===== config.mk =====
export PLATFORM = ihp-sg13g2
export DESIGN_NAME = dma_stride_xfer_flat
export DESIGN_NICKNAME = d
export VERILOG_FILES = /design/src/rtl/dma_stride_xfer_if.sv /design/src/rtl/dma_stride_xfer.sv /design/src/flat_wrapper.sv
export SDC_FILE = /design/constraint.sdc
export NUM_CORES = 1
export LEC_CHECK = 0
export BUFFER_PORTS_ARGS = -buffer_cell sg13g2_buf_2
export CAP_MARGIN = 30
export CELL_PAD_IN_SITES_DETAIL_PLACEMENT = 1
export CELL_PAD_IN_SITES_GLOBAL_PLACEMENT = 1
export CORE_ASPECT_RATIO = 1.5
export CORE_UTILIZATION = 48
export DETAILED_ROUTE_END_ITERATION = 6
export GPL_ROUTABILITY_DRIVEN = 1
export PLACE_DENSITY_LB_ADDON = 0.15
export SYNTH_ARGS = -nofsm -noshare
export SYNTH_HDL_FRONTEND = slang
export SYNTH_SLANG_ARGS = --single-unit

===== constraint.sdc =====
create_clock -name clk -period 11.1 [get_ports clk]
set_clock_uncertainty 0.1 [all_clocks]
set_input_delay 1.11 -clock clk [delete_from_list [all_inputs] [get_ports clk]]
set_output_delay 1.11 -clock clk [all_outputs]
set_load 0.02 [all_outputs]

===== src/rtl/dma_stride_xfer_if.sv =====
// dma_stride_xfer_if: descriptor, status, external-memory and RAM buses of the strided DMA.
interface dma_stride_xfer_if #(
    parameter int DW  = 32,
    parameter int AW  = 32,
    parameter int RAW = 16,
    parameter int CW  = 11,
    parameter int SW  = 24
);
    logic           start;
    logic           dir;
    logic           abort;
    logic [AW-1:0]  base_ext;
    logic [RAW-1:0] base_ram;
    logic [CW-1:0]  len_x;
    logic [CW-1:0]  len_y;
    logic [CW-1:0]  len_z;
    logic [SW-1:0]  stride_y;
    logic [SW-1:0]  stride_z;
    logic           busy;
    logic           done;
    logic           ext_req;
    logic           ext_we;
    logic [AW-1:0]  ext_addr;
    logic [DW-1:0]  ext_wdata;
    logic           ext_rvalid;
    logic [DW-1:0]  ext_rdata;
    logic           ext_wack;
    logic           ram_we;
    logic [RAW-1:0] ram_addr;
    logic [DW-1:0]  ram_wdata;
    logic [DW-1:0]  ram_rdata;

    modport master (
        input  start, dir, abort, base_ext, base_ram, len_x, len_y, len_z, stride_y, stride_z,
        input  ext_rvalid, ext_rdata, ext_wack, ram_rdata,
        output busy, done, ext_req, ext_we, ext_addr, ext_wdata, ram_we, ram_addr, ram_wdata
    );

    modport slave (
        output start, dir, abort, base_ext, base_ram, len_x, len_y, len_z, stride_y, stride_z,
        output ext_rvalid, ext_rdata, ext_wack, ram_rdata,
        input  busy, done, ext_req, ext_we, ext_addr, ext_wdata, ram_we, ram_addr, ram_wdata
    );
endinterface


===== src/rtl/dma_stride_xfer.sv =====
// dma_stride_xfer: bidirectional 3-D strided DMA between external memory and a linear on-chip RAM.
module dma_stride_xfer #(
    parameter int DW  = 32,
    parameter int AW  = 32,
    parameter int RAW = 16,
    parameter int CW  = 11,
    parameter int SW  = 24
) (
    input logic             clk,
    input logic             rst,
    dma_stride_xfer_if.master bus
);
    typedef enum logic [2:0] {IDLE, EXT_RD, RAM_WR, RAM_RD, RAM_WAIT, EXT_WR, DONE} state_t;

    state_t         state_q, state_d;
    logic           dir_q, dir_d;
    logic [CW-1:0]  lx_q, lx_d, ly_q, ly_d, lz_q, lz_d;
    logic [CW-1:0]  x_q, x_d, y_q, y_d, z_q, z_d;
    logic [SW-1:0]  sy_q, sy_d, sz_q, sz_d;
    logic [AW-1:0]  row_q, row_d, plane_q, plane_d;
    logic [RAW-1:0] ram_q, ram_d;
    logic [DW-1:0]  data_q, data_d;
    logic           step, fin;

    always_comb begin
        state_d = state_q;
        dir_d   = dir_q;
        lx_d    = lx_q;
        ly_d    = ly_q;
        lz_d    = lz_q;
        x_d     = x_q;
        y_d     = y_q;
        z_d     = z_q;
        sy_d    = sy_q;
        sz_d    = sz_q;
        row_d   = row_q;
        plane_d = plane_q;
        ram_d   = ram_q;
        data_d  = data_q;
        fin     = 1'b0;
        step    = (state_q == RAM_WR) || (state_q == EXT_WR && bus.ext_wack);
        case (state_q)
            IDLE: if (bus.start && !bus.abort) begin
                dir_d   = bus.dir;
                lx_d    = bus.len_x;
                ly_d    = bus.len_y;
                lz_d    = bus.len_z;
                sy_d    = bus.stride_y;
                sz_d    = bus.stride_z;
                x_d     = '0;
                y_d     = '0;
                z_d     = '0;
                row_d   = bus.base_ext;
                plane_d = bus.base_ext;
                ram_d   = bus.base_ram;
                state_d = (bus.len_x == '0 || bus.len_y == '0 || bus.len_z == '0) ? DONE :
                          bus.dir ? RAM_RD : EXT_RD;
            end
            EXT_RD: if (bus.ext_rvalid) begin
                data_d  = bus.ext_rdata;
                state_d = RAM_WR;
            end
            RAM_RD:   state_d = RAM_WAIT;
            RAM_WAIT: begin
                data_d  = bus.ram_rdata;
                state_d = EXT_WR;
            end
            DONE:     state_d = IDLE;
            default:  ;
        endcase
        // advance the x/y/z nest in the same cycle the word completes
        if (step) begin
            ram_d = ram_q + RAW'(1);
            if (x_q != lx_q - CW'(1)) begin
                x_d = x_q + CW'(1);
            end else begin
                x_d = '0;
                if (y_q != ly_q - CW'(1)) begin
                    y_d   = y_q + CW'(1);
                    row_d = row_q + AW'(sy_q);
                end else begin
                    y_d = '0;
                    if (z_q != lz_q - CW'(1)) begin
                        z_d     = z_q + CW'(1);
                        plane_d = plane_q + AW'(sz_q);
                        row_d   = plane_d;
                    end else begin
                        fin = 1'b1;
                    end
                end
            end
            state_d = fin ? DONE : dir_q ? RAM_RD : EXT_RD;
        end
        if (bus.abort && state_q != IDLE) state_d = IDLE;
    end

    always_ff @(posedge clk or posedge rst) begin
        if (rst) begin
            state_q <= IDLE;
            dir_q   <= 1'b0;
            lx_q    <= '0;
            ly_q    <= '0;
            lz_q    <= '0;
            x_q     <= '0;
            y_q     <= '0;
            z_q     <= '0;
            sy_q    <= '0;
            sz_q    <= '0;
            row_q   <= '0;
            plane_q <= '0;
            ram_q   <= '0;
            data_q  <= '0;
        end else begin
            state_q <= state_d;
            dir_q   <= dir_d;
            lx_q    <= lx_d;
            ly_q    <= ly_d;
            lz_q    <= lz_d;
            x_q     <= x_d;
            y_q     <= y_d;
            z_q     <= z_d;
            sy_q    <= sy_d;
            sz_q    <= sz_d;
            row_q   <= row_d;
            plane_q <= plane_d;
            ram_q   <= ram_d;
            data_q  <= data_d;
        end
    end

    assign bus.busy      = state_q != IDLE;
    assign bus.done      = state_q == DONE;
    assign bus.ext_req   = (state_q == EXT_RD) || (state_q == EXT_WR);
    assign bus.ext_we    = state_q == EXT_WR;
    assign bus.ext_addr  = row_q + AW'(x_q);
    assign bus.ext_wdata = data_q;
    assign bus.ram_we    = state_q == RAM_WR;
    assign bus.ram_addr  = ram_q;
    assign bus.ram_wdata = data_q;
endmodule

===== src/flat_wrapper.sv =====
// flat-port wrapper written by rule: the top's interface ports become plain ports
module dma_stride_xfer_flat 
#(
    parameter int DW  = 32,
    parameter int AW  = 32,
    parameter int RAW = 16,
    parameter int CW  = 11,
    parameter int SW  = 24
)
  (clk, rst, bus_start, bus_dir, bus_abort, bus_base_ext, bus_base_ram, bus_len_x, bus_len_y, bus_len_z, bus_stride_y, bus_stride_z, bus_ext_rvalid, bus_ext_rdata, bus_ext_wack, bus_ram_rdata, bus_busy, bus_done, bus_ext_req, bus_ext_we, bus_ext_addr, bus_ext_wdata, bus_ram_we, bus_ram_addr, bus_ram_wdata);
  dma_stride_xfer_if #(.DW(DW), .AW(AW), .RAW(RAW), .CW(CW), .SW(SW)) bus_i ();
  input logic clk;
  input logic rst;
  input wire logic [$bits(bus_i.start)-1:0] bus_start;
  input wire logic [$bits(bus_i.dir)-1:0] bus_dir;
  input wire logic [$bits(bus_i.abort)-1:0] bus_abort;
  input wire logic [$bits(bus_i.base_ext)-1:0] bus_base_ext;
  input wire logic [$bits(bus_i.base_ram)-1:0] bus_base_ram;
  input wire logic [$bits(bus_i.len_x)-1:0] bus_len_x;
  input wire logic [$bits(bus_i.len_y)-1:0] bus_len_y;
  input wire logic [$bits(bus_i.len_z)-1:0] bus_len_z;
  input wire logic [$bits(bus_i.stride_y)-1:0] bus_stride_y;
  input wire logic [$bits(bus_i.stride_z)-1:0] bus_stride_z;
  input wire logic [$bits(bus_i.ext_rvalid)-1:0] bus_ext_rvalid;
  input wire logic [$bits(bus_i.ext_rdata)-1:0] bus_ext_rdata;
  input wire logic [$bits(bus_i.ext_wack)-1:0] bus_ext_wack;
  input wire logic [$bits(bus_i.ram_rdata)-1:0] bus_ram_rdata;
  output wire logic [$bits(bus_i.busy)-1:0] bus_busy;
  output wire logic [$bits(bus_i.done)-1:0] bus_done;
  output wire logic [$bits(bus_i.ext_req)-1:0] bus_ext_req;
  output wire logic [$bits(bus_i.ext_we)-1:0] bus_ext_we;
  output wire logic [$bits(bus_i.ext_addr)-1:0] bus_ext_addr;
  output wire logic [$bits(bus_i.ext_wdata)-1:0] bus_ext_wdata;
  output wire logic [$bits(bus_i.ram_we)-1:0] bus_ram_we;
  output wire logic [$bits(bus_i.ram_addr)-1:0] bus_ram_addr;
  output wire logic [$bits(bus_i.ram_wdata)-1:0] bus_ram_wdata;
  assign bus_i.start = bus_start;
  assign bus_i.dir = bus_dir;
  assign bus_i.abort = bus_abort;
  assign bus_i.base_ext = bus_base_ext;
  assign bus_i.base_ram = bus_base_ram;
  assign bus_i.len_x = bus_len_x;
  assign bus_i.len_y = bus_len_y;
  assign bus_i.len_z = bus_len_z;
  assign bus_i.stride_y = bus_stride_y;
  assign bus_i.stride_z = bus_stride_z;
  assign bus_i.ext_rvalid = bus_ext_rvalid;
  assign bus_i.ext_rdata = bus_ext_rdata;
  assign bus_i.ext_wack = bus_ext_wack;
  assign bus_i.ram_rdata = bus_ram_rdata;
  assign bus_busy = bus_i.busy;
  assign bus_done = bus_i.done;
  assign bus_ext_req = bus_i.ext_req;
  assign bus_ext_we = bus_i.ext_we;
  assign bus_ext_addr = bus_i.ext_addr;
  assign bus_ext_wdata = bus_i.ext_wdata;
  assign bus_ram_we = bus_i.ram_we;
  assign bus_ram_addr = bus_i.ram_addr;
  assign bus_ram_wdata = bus_i.ram_wdata;
  dma_stride_xfer #(.DW(DW), .AW(AW), .RAW(RAW), .CW(CW), .SW(SW)) u_core (.clk(clk), .rst(rst), .bus(bus_i));
endmodule

# ---- After elaboration in Yosys (flattened, before gate mapping)
# Cells that the tools add are included.
dict set report op_classes {
  n_mul 0
  n_bitwise 0
  n_mux 45
  n_reduce_logical 21
  shifts 0
  magnitude_cmp 0
  n_addsub 10
  eq_ne 12
  div 0
}
# operator count
set op_table {}
lappend op_table {{$mux W32} 13}
lappend op_table {{$mux W11} 15}
lappend op_table {{$add A32 B24 Y32} 2}
lappend op_table {{$pmux W32 S2} 1}
lappend op_table {{$mux W16} 3}
lappend op_table {{$add A11 B1 Y11 const B} 3}
lappend op_table {{$logic_not A11 Y1} 3}
lappend op_table {{$ne A11 B11 Y1} 3}
lappend op_table {{$sub A11 B1 Y11 const B} 3}
lappend op_table {{$add A32 B11 Y32} 1}
lappend op_table {{$mux W3} 6}
lappend op_table {{$add A16 B1 Y16 const B} 1}
lappend op_table {{$pmux W3 S5} 1}
lappend op_table {{$eq A3 B3 Y1 const B} 3}
lappend op_table {{$reduce_bool A7 Y1} 1}
lappend op_table {{$eq A3 B2 Y1 const B} 2}
lappend op_table {{$reduce_and A2 Y1} 3}
lappend op_table {{$reduce_bool A2 Y1} 3}
lappend op_table {{$logic_or A1 B1 Y1} 4}
lappend op_table {{$mux W1} 4}
lappend op_table {{$mux W2} 2}
lappend op_table {{$ne A4 B1 Y1 const B} 1}
lappend op_table {{$ne A4 B2 Y1 const B} 1}
lappend op_table {{$eq A3 B1 Y1 const B} 1}
lappend op_table {{6 further kinds} 8}
dict set report totals {
  mem_bits_ro 0
  memories 0
  reg_bits 230
  ramBits 0
  latch_bits 0
  output_inout_bits 117
  wordCells 102
  inputBits 200
}

# ---- Longest topological paths before layout
# Gate-level depths: netlist (run 1).
dict set report depth {
  ltp_word 9
  mapped_depth 17
  depth_no_buf 11
}

# ---- Worst setup path before layout (run 1)
# No wires, ideal clock.
dict set report synth_timing {
  path_kind {reg2out}
  from {register u_core.x_q[0]}
  to {output port bus_ext_addr[29]}
  path_stages_with_launch 18
  required_ns 9.890
  n_path_buf 6
  arrival_ns 1.891
  setup_slack_ns 7.999
  cell_sequence {dfrbpq_1 buf_2 a22oi_1 or3_1 buf_1 a21oi_1 a221oi_1 buf_1 o21ai_1 and3_1 buf_2 a22oi_1 buf_2 nor2_1 nand3_1 buf_2 nor3_1 xnor2_1}
}
dict set report synth_via {
  elab_chain_cells 1
}
# item line
set synth_lines {}
lappend synth_lines {{start: declaration} dma_stride_xfer.sv:18} ;# logic [CW-1:0] x_q, x_d, y_q, y_d, z_q, z_d;
lappend synth_lines {{start signal: assignment} dma_stride_xfer.sv:104} ;# x_q <= '0;
lappend synth_lines {{start signal: assignment} dma_stride_xfer.sv:119} ;# x_q <= x_d;
lappend synth_lines {{$add A32 B11 Y32} dma_stride_xfer.sv:135} ;# assign bus.ext_addr = row_q + AW'(x_q);
lappend synth_lines {{end: declaration} flat_wrapper.sv:32} ;# output wire logic [$bits(bus_i.ext_addr)-1:0] bus_ext_addr;
# Every way passes these cells.

# ---- Final worst setup path (run 1)
dict set report layout_timing {
  from {register u_core.row_q[0]}
  to {output port bus_ext_addr[31]}
}
dict set report layout_via {
  elab_chain_cells 1
}
# item line
set layout_lines {}
lappend layout_lines {{start: declaration} dma_stride_xfer.sv:20} ;# logic [AW-1:0] row_q, row_d, plane_q, plane_d;
lappend layout_lines {{start signal: assignment} dma_stride_xfer.sv:124} ;# row_q <= row_d;
lappend layout_lines {{$add A32 B11 Y32} dma_stride_xfer.sv:135}
# Every way passes these cells.

==> flow_metrics.tcl, run 1 <==
set metrics [dict create \
    layout_commonest_cell "buf_2" \
    power_frac_seq 0.422 \
    postSynthAreaPerCell_um2 14.21 \
    grt_pass1_vias 14623 \
    io_buffers 316 \
    dpl_cell_area_um2 30110 \
    area_growth_pct 11.94 \
    hp-class "reg2reg" \
    wire_per_inst_um 32.86 \
    fin_cells 2208 \
    n_antenna_cell 0 \
    criticalPathCategory "reg2out" \
    internal-power_mw 2.870 \
    fin_tns_setup_ns 0 \
    clkPwrFrac 0.182 \
    fin_crit_ns 3.992 \
    end_kind "output pin" \
    drtPass1Iterations 5 \
    die_height_um 333.8 \
    drtAntennaViolNets 0 \
    synth-seq-cells 230 \
    synth_nets 2211 \
    final_util 0.5458 \
    drc 0 \
    required_ns 9.89 \
    maxCapViolations 0 \
    cts_tree "done" \
    drv_fanout 0 \
    metal3_length_um 30020 \
    rsz0062_at_grt "false" \
    timing.fmax_mhz 250.5 \
    cts-htree-levels 3 \
    cts.sinks 230 \
    cts-root-buf "buf_16" \
    die_w_um 234.2 \
    setup_viol 0 \
    drtIter0Drc 860 \
    hold_buffers 0 \
    status "finished clean" \
    syn-instance-count 2011 \
    grt-ovfl-total 0 \
    design_area_um2 31980 \
    dp_hpwl_um 59250 \
    final_cell_mix "buf_2, dfrbpq_1, o21ai_1" \
    peakVddDrop_v 0.002177 \
    dp.cells 2166 \
    wl_metal2_um 40270 \
    die_area_um2 78170 \
    slew_viol_final 0 \
    fillers 4006 \
    ys_types 32 \
    cts_buffers 38 \
    ys_warn_count 1 \
    antenna_found_initial 0 \
    core_region_area_um2 58590 \
    gp_congestion 0.5275 \
    relSlewSlack 0.6131 \
    p_sw_mw 1.577 \
    p_leak_nw 1645 \
    ys_seq_area_frac 0.3944 \
    clk_latency_ns 0.26 \
    comb_power_share 0.396 \
    power_density_nw_per_um2 139.1 \
    switching_share 0.3545 \
    vias 14422 \
    rows 78 \
    fin_crit_sh 0.3597 \
    grt_max_degree 9 \
    cts_setup_buffers 0 \
    synth_area_um2 28570 \
    clk_pin_slew_ns 0.02 \
    initial_core_util 0.4876 \
    taps 0 \
    wl_metal4_um 2277 \
    cp-start-kind "register" \
    grt_pass1_wl_um 108100 \
    final_layout_size_suffix_gt1_frac 0.1653 \
    timing_hold_violations_final 0 \
    critPathArrivalTime_ns 2.78 \
    io_pins 317 \
    cp_max_fo 8 \
    ctsResizeCount 0 \
    ys.flop_type "dfrbpq_1" \
    vias_per_cell 6.532 \
    grtUsageTotal 0.1187 \
    nets 2406 \
    routed_wl_um 72560 \
    cts.path.max_buffers 3 \
    tightest_slew_ns 0.9702 \
]
-- logic make-up (layout without fill, tap and decap cells) --
group / after synthesis / count (layout) / share of synthesized area
compound gates: 494 / 494 / 0.1704
xor+xnor: 172 / 172 / 0.08740
buf+inv: 380 / 577 / 0.09673
flops: 230 / 230 / 0.3944
mux: 91 / 91 / 0.05780
simple gates: 644 / 644 / 0.1933
-- power groups by stage --
| stage | clock network [mW] | registers [mW] | logic, mW |
|---|---|---|---|
| finish | 0.809 | 1.88 | 1.76 |
| global route | 0.841 | 1.92 | 1.93 |
| CTS | 0.809 | 1.88 | 1.76 |
| detailed placement | 0 | 1.88 | 1.74 |
| global placement | 0 | 1.87 | 1.70 |
| floorplan | 0 | 1.74 | 1.40 |
-- metal layers --
layer   global-route usage  share of wire  vias to the layer above
Metal5                   0              0                        -
Metal4            0.001592          0.031                        0
Metal3              0.1692           0.41                      281
Metal2              0.3187           0.55                     6881
Metal1                   -              -                     7260
-- final cells by class --
| class | instances | area [µm²] | area share |
|---|---|---|---|
| Multi-Input combinational cell | 1401 | 14540 | 0.4546 |
| Inverter | 82 | 446.3 | 0.01396 |
| Clock buffer | 41 | 1860 | 0.05815 |
| Clock inverter | 1 | 7.258 | 0.0002269 |
| Sequential cell | 230 | 11270 | 0.3523 |
| Timing Repair Buffer | 453 | 3861 | 0.1207 |
-- cells in the mapped netlist, types with 34 or more instances --
master,n,share of area
mux2_1,91,0.058
nor2b_1,61,0.019
and2_1,41,0.013
a22oi_1,67,0.025
nand3_1,45,0.014
buf_1,255,0.065
buf_2,34,0.011
nand2_1,162,0.041
xor2_1,64,0.033
o21ai_1,218,0.069
dfrbpq_1,230,0.39
a21oi_1,149,0.047
inv_1,82,0.016
xnor2_1,108,0.055
nor2_1,176,0.045
nor3_1,36,0.011
-- registers in the layout (all words and copies together), names as in the netlist, 3 cells and up --
signal	count
u_core.plane_q	32
u_core.state_q	3
u_core.ly_q	11
u_core.sz_q	24
u_core.y_q	11
u_core.sy_q	24
u_core.lz_q	11
u_core.bus.ext_wdata	32
u_core.lx_q	11
u_core.z_q	11
u_core.x_q	11
u_core.bus.ram_addr	16
u_core.row_q	32
-- final timing paths --
path,start,endpoint,slack [ns],depth (start not counted)
min in group asynchronous,rst,u_core.bus.ram_addr[2]$_DFFE_PP0P_,1.11,2
min reg2reg,u_core.bus.ram_addr[8]$_DFFE_PP0P_,u_core.bus.ram_addr[8]$_DFFE_PP0P_,0.21,2
min,u_core.bus.ram_addr[8]$_DFFE_PP0P_,u_core.bus.ram_addr[8]$_DFFE_PP0P_,0.21,2
max,u_core.row_q[0]$_DFF_PP0_,bus_ext_addr[31],7.11,12
max reg2reg,u_core.lz_q[0]$_DFFE_PP0P_,u_core.plane_q[11]$_DFF_PP0_,7.67,11
max in group asynchronous,rst,u_core.row_q[28]$_DFF_PP0_,8.43,7
-- worst max-delay path, cell delays in order, from the launching register on --
cell	delay, ns
dfrbpq_1	0.26
a22oi_1	0.13
or3_1	0.18
a21oi_1	0.12
a221oi_1	0.12
o21ai_1	0.14
and3_1	0.21
a22oi_1	0.21
nor2_1	0.17
nand3_1	0.39
nor2_1	0.21
xor2_1	0.23
buf_2	0.16
-- stage by stage --
stage / hold WS [ns] / setup slack, ns / total power [mW]
2_1_floorplan: 0.1794 / 5.791 / 3.138
4_1_cts: 0.2068 / 7.088 / 4.447
6_report: 0.2063 / 7.108 / 4.448
5_1_grt: 0.2259 / 6.780 / 4.685
3_3_place_gp: 0.1913 / 7.489 / 3.564
3_5_place_dp: 0.1996 / 7.404 / 3.627
Note: power is estimated with default switching activity, not from simulation.
==> run 2, diff against run 1 <==
--- a/config.mk
+++ b/config.mk
@@ -10,7 +10,7 @@
 export CELL_PAD_IN_SITES_DETAIL_PLACEMENT = 1
 export CELL_PAD_IN_SITES_GLOBAL_PLACEMENT = 1
 export CORE_ASPECT_RATIO = 1.5
-export CORE_UTILIZATION = 48
+export CORE_UTILIZATION = 45
 export DETAILED_ROUTE_END_ITERATION = 6
 export GPL_ROUTABILITY_DRIVEN = 1
 export PLACE_DENSITY_LB_ADDON = 0.15
==> constraint.sdc (replaced) <==
create_clock -name clk -period 3.9 [get_ports clk]
set_clock_uncertainty 0.1 [all_clocks]
set_input_delay 0.39 -clock clk [delete_from_list [all_inputs] [get_ports clk]]
set_output_delay 0.39 -clock clk [all_outputs]
set_load 0.02 [all_outputs]
==> run 2 against run 1 <==
  * Sequential power grew to 2.9 times the previous value
  * Critical path depth rose by 1
  * Register-to-register slack worse by 6.7 ns
  * Combinational power increased to 2.8 times the previous value
  * Routed wire length is 0.95% higher
  * Flip-flop and latch count unchanged
  * Clock-buffer cell count did not move
  * Cell count up 0.27%
  * Setup slack worse by 6.4 ns
==> flow_metrics.tcl, run 2 (same netlist as run 1, synthesis figures left out) <==
set metrics [dict create \
    status "finished clean" \
    hold_buffers 0 \
    drtPass1Iterations 4 \
    grtUsageTotal 0.1141 \
    dpl_cell_area_um2 30170 \
    ctsResizeCount 0 \
    area_growth_pct 12.12 \
    critPathArrivalTime_ns 2.72 \
    fillers 4373 \
    final_cell_mix "buf_2, dfrbpq_1, o21ai_1" \
    fin_crit_sh 0.8230 \
    fin_cells 2214 \
    io_pins 317 \
    drc 0 \
    tightest_slew_ns 0.6848 \
    drv_fanout 0 \
    fin_hold_ws_ns 0.1817 \
    n_antenna_cell 0 \
    cts-root-buf "buf_16" \
    cts_tree "done" \
    grt_pass1_wl_um 109300 \
    clk_pin_slew_ns 0.03 \
    multi_input_area_um2 14540 \
    clk_latency_ns 0.27 \
    nets 2412 \
    relSlewSlack 0.7269 \
    antenna_found_initial 0 \
    core_region_area_um2 62900 \
    dp.cells 2172 \
    hp-class "in2reg" \
    die_w_um 240.7 \
    rsz0062_at_grt "false" \
    drtIter0Drc 880 \
    io_buffers 316 \
    cp-start-kind "register" \
    timing.fmax_mhz 311.6 \
    fin_crit_ns 3.210 \
    grt_max_degree 9 \
    vias_per_cell 6.500 \
    r2r_start "u_core.ly_q[0]$_DFFE_PP0P_" \
    grt_pass1_vias 14717 \
    final_util 0.5093 \
    initial_core_util 0.4542 \
    grt-ovfl-total 0 \
    layout_commonest_cell "buf_2" \
    design_area_um2 32030 \
    register_area_um2 11270 \
    end_kind "output pin" \
    cts.path.max_buffers 3 \
    power_density_nw_per_um2 395.4 \
    taps 0 \
    timing_hold_violations_final 0 \
    routed_wl_um 73250 \
    rr_endpoint "u_core.z_q[10]$_DFF_PP0_" \
    dp_hpwl_um 59990 \
    p_leak_nw 1903 \
    reg2reg_slack_ns 0.99 \
    final_layout_size_suffix_gt1_frac 0.1671 \
    cts.sinks 230 \
    slew_viol_final 0 \
    gp_congestion 0.5103 \
    reg2regPathDepth 11 \
    die_area_um2 82710 \
    vias 14390 \
    cp_max_fo 8 \
    maxCapViolations 0 \
    timing.critical_path.from "u_core.x_q[0]$_DFFE_PP0P_" \
    die_height_um 343.6 \
    setup_viol 0 \
    cts_setup_buffers 0 \
    drtAntennaViolNets 0 \
    cts-htree-levels 3 \
    fin_tns_setup_ns 0 \
    wire_per_inst_um 33.08 \
    criticalPathCategory "reg2out" \
    peakVddDrop_v 0.008296 \
    cts_buffers 38 \
    required_ns 3.41 \
    rows 81 \
    critPathCapture "bus_ext_addr[29]" \
]
-- run 2: changes by cell type in the layout (fill, tap and decap cells not counted), sizes merged --
cell,delta
buf,+6
-- run 2: power breakdown --
group	switching, mW	internal, mW
Clock	0.761	1.53
Combinational	2.92	2.10
Sequential	0.819	4.54
-- run 2: through the flow --
stage	power (mW)	setup slack [ns]
after detailed placement	10.37	0.9638
after global routing	13.39	0.3423
after global placement	10.21	1.058
after CTS	12.71	0.6391
final	12.67	0.6904
after floorplan	8.901	1.230
-- run 2: worst min path at each step --
stage / from / endpoint / slack [ns] / cells after the start
floorplan: u_core.z_q[10]$_DFF_PP0_ / u_core.z_q[10]$_DFF_PP0_ / 0.18 / 1
global placement: u_core.bus.ram_addr[8]$_DFFE_PP0P_ / u_core.bus.ram_addr[8]$_DFFE_PP0P_ / 0.19 / 2
detailed placement: u_core.bus.ram_addr[8]$_DFFE_PP0P_ / u_core.bus.ram_addr[8]$_DFFE_PP0P_ / 0.20 / 2
CTS: bus_stride_z[15] / u_core.sz_q[15]$_DFFE_PP0P_ / 0.15 / 3
global route: bus_stride_z[15] / u_core.sz_q[15]$_DFFE_PP0P_ / 0.1 / 3
finish: bus_stride_z[15] / u_core.sz_q[15]$_DFFE_PP0P_ / 0.18 / 3
-- run 2: area by class of cell --
cell class                 count  area share
clock buffer                  41     0.05806
timing repair buffer         459      0.1221
clock inverter                 1   0.0002266
sequential                   230      0.3517
multi-input combinational   1401      0.4539
inverter                      82     0.01399
-- run 2: layer usage --
layer / track usage / part of all wire / routed length [µm]
Metal2: 0.3003 / 0.55 / 39960
Metal3: 0.1664 / 0.42 / 30860
Metal4: 0.004214 / 0.033 / 2406
Metal5: 0 / 0.00034 / 25
-- run 2: critical path, stage by stage, from the launching register on --
cell	delay, ns
dfrbpq_1	0.20
buf_1	0.17
a22oi_1	0.12
or3_1	0.19
a21oi_1	0.12
a221oi_1	0.12
o21ai_1	0.14
and3_1	0.19
a22oi_1	0.23
nor2_1	0.18
nand3_1	0.37
nor3_1	0.18
xnor2_1	0.13
buf_2	0.12
==> run 3, diff against run 2 <==
==> constraint.sdc (replaced) <==
create_clock -name clk -period 3.3 [get_ports clk]
set_clock_uncertainty 0.1 [all_clocks]
set_input_delay 0.33 -clock clk [delete_from_list [all_inputs] [get_ports clk]]
set_output_delay 0.33 -clock clk [all_outputs]
set_load 0.02 [all_outputs]
==> run 3 against run 2 <==
  * Sequential share of layout area is 0.12 points lower
  * Core utilization is 0.17 points higher
  * Critical path type unchanged
  * Combinational power grew 19%
  * Global-route usage grew 0.11 points
==> flow_metrics.tcl, run 3 (same netlist as run 1, synthesis figures left out) <==
set metrics [dict create \
    p_sw_mw 5.327 \
    fin_hold_ws_ns 0.1378 \
    antenna_found_initial 0 \
    timing_hold_violations_final 0 \
    wire_per_inst_um 33.19 \
    final_util 0.5110 \
    cts.sinks 230 \
    drv_fanout 0 \
    rr_endpoint "u_core.z_q[10]$_DFF_PP0_" \
    reg2reg_slack_ns 0.35 \
    peakVddDrop_v 0.007961 \
    fin_tns_setup_ns 0 \
    rows 81 \
    maxCapViolations 0 \
    reg2regPathDepth 12 \
    p_leak_nw 1902 \
    cp_slowest_cell "a22oi_1" \
    final_cell_mix "buf_2, dfrbpq_1, o21ai_1" \
    routed_wl_um 73860 \
    ctsResizeCount 0 \
    fin_crit_ns 2.965 \
    cts_buffers 38 \
    clkPwrFrac 0.181 \
    wl_metal2_um 40100 \
    comb_power_share 0.396 \
    timing.fmax_mhz 337.3 \
    rsz0062_at_grt "false" \
    drtPass1Iterations 5 \
    pre_cts_ws_ns 0.3421 \
    internal-power_mw 9.666 \
    core_region_area_um2 62900 \
    switching_share 0.3553 \
    status "finished clean" \
    critPathArrivalTime_ns 2.54 \
    grt_max_degree 9 \
    end_kind "output pin" \
    cts_tree "done" \
    io_buffers 316 \
    metal3_length_um 30580 \
    nets 2423 \
    drtIter0Drc 884 \
    dp_hpwl_um 60190 \
    vias_per_cell 6.497 \
    hold_path_end "u_core.bus.ram_addr[15]$_DFFE_PP0P_" \
    hp-class "in2reg" \
    clk_latency_ns 0.26 \
    relSlewSlack 0.7724 \
    cts-root-buf "buf_16" \
    initial_core_util 0.4542 \
    die_height_um 343.6 \
    io_pins 317 \
    grt_pass1_vias 14596 \
    clk_pin_slew_ns 0.02 \
    wl_metal4_um 3175 \
    grt_pass1_wl_um 110000 \
    fin_crit_sh 0.8985 \
    vias 14455 \
    r2r_start "u_core.x_q[1]$_DFFE_PP0P_" \
    setup_viol 0 \
    power_density_nw_per_um2 466.5 \
    slew_viol_final 0 \
    grt-ovfl-total 0 \
    finalWorstSetupSlack_ns 0.3350 \
    cts.path.max_buffers 3 \
    timing.critical_path.from "u_core.x_q[1]$_DFFE_PP0P_" \
    gp_congestion 0.5133 \
    die_w_um 240.7 \
    drtAntennaViolNets 0 \
    area_growth_pct 12.50 \
    required_ns 2.87 \
    n_antenna_cell 0 \
    hold_buffers 0 \
    final_layout_size_suffix_gt1_frac 0.1694 \
    criticalPathCategory "reg2out" \
    layout_commonest_cell "buf_2" \
    grtUsageTotal 0.1152 \
    taps 0 \
    crit_chain "buf_1, a22oi_1, or3_1, a21oi_1, a221oi_1, buf_2, o21ai_1, and3_1, a22oi_1, nor2_1, nand3_1, buf_4, buf_4, nor2_1, xor2_1, buf_2" \
    drc 0 \
    cts-htree-levels 3 \
    die_area_um2 82710 \
    cp-start-kind "register" \
    cp_slowest_stage_delay_ns 0.24 \
    tightest_slew_ns 0.5707 \
    cp_max_fo 7 \
    hold_path.startpoint "bus_base_ram[15]" \
    min_path_cells 3 \
    power_frac_seq 0.423 \
]
[run 3: cell count changes in the layout (fill, tap and decap cells not counted), sizes merged]
cell,delta
buf,+11
[run 3: final cells by class]
class                           instances  area, µm²
Fill cell                            4358      30760
Clock buffer                           41       1860
Multi-Input combinational cell       1401      14540
Timing Repair Buffer                  470       4021
Clock inverter                          1      7.258
Sequential cell                       230      11270
Inverter                               82      448.2
[run 3: power groups by stage]
stage | sequential (mW) | combinational (mW) | clock [mW]
after floorplan | 5.80 | 4.72 | 0
after global placement | 6.32 | 5.78 | 0
after detailed placement | 6.36 | 5.93 | 0
after CTS | 6.35 | 5.98 | 2.73
after global routing | 6.48 | 6.52 | 2.85
final | 6.34 | 5.94 | 2.71
[run 3: worst max-delay path: cells and delay by family (launching register included)]
family	cells	cell delay, ns
xor gates and xnor gates	1	0.12
DFF	1	0.20
AOI/OAI and AO/OA	5	0.63
and+or+nand+nor	5	0.73
buffers and inverters	5	0.59
[run 3: through the flow]
step | instance area, µm² | cells | total power [mW]
CTS | 32080 | 2219 | 15.06
floorplan | 28570 | 2011 | 10.52
detailed placement | 30220 | 2177 | 12.29
global route | 32140 | 2225 | 15.85
global placement | 30220 | 2177 | 12.10
finish | 32140 | 2225 | 14.99
[run 3: how the worst max path moves through the flow]
stage | endpoint | slack [ns]
after global placement | u_core.z_q[10]$_DFF_PP0_ | 0.51
after global routing | bus_ext_addr[29] | 0.05
final | bus_ext_addr[26] | 0.33
after detailed placement | u_core.z_q[10]$_DFF_PP0_ | 0.34
after floorplan | u_core.bus.ext_wdata[0]$_DFFE_PP0P_ | 0.69
after CTS | bus_ext_addr[29] | 0.08
[run 3: metal layers]
| metal | global-route usage | part of all wire | up-vias |
|---|---|---|---|
| Metal2 | 0.3108 | 0.54 | 6795 |
| Metal3 | 0.1627 | 0.41 | 356 |
| Metal4 | 0.003371 | 0.043 | 0 |
| Metal5 | 0 | 0 | - |
| Metal1 | - | - | 7304 |
[run 3: timing repair]
action / 4_1_cts / 5_1_grt
hold endpoints to repair: 0 / 0
endpoints found under the setup margin: 0 / 8
setup buffers: 0 / 6
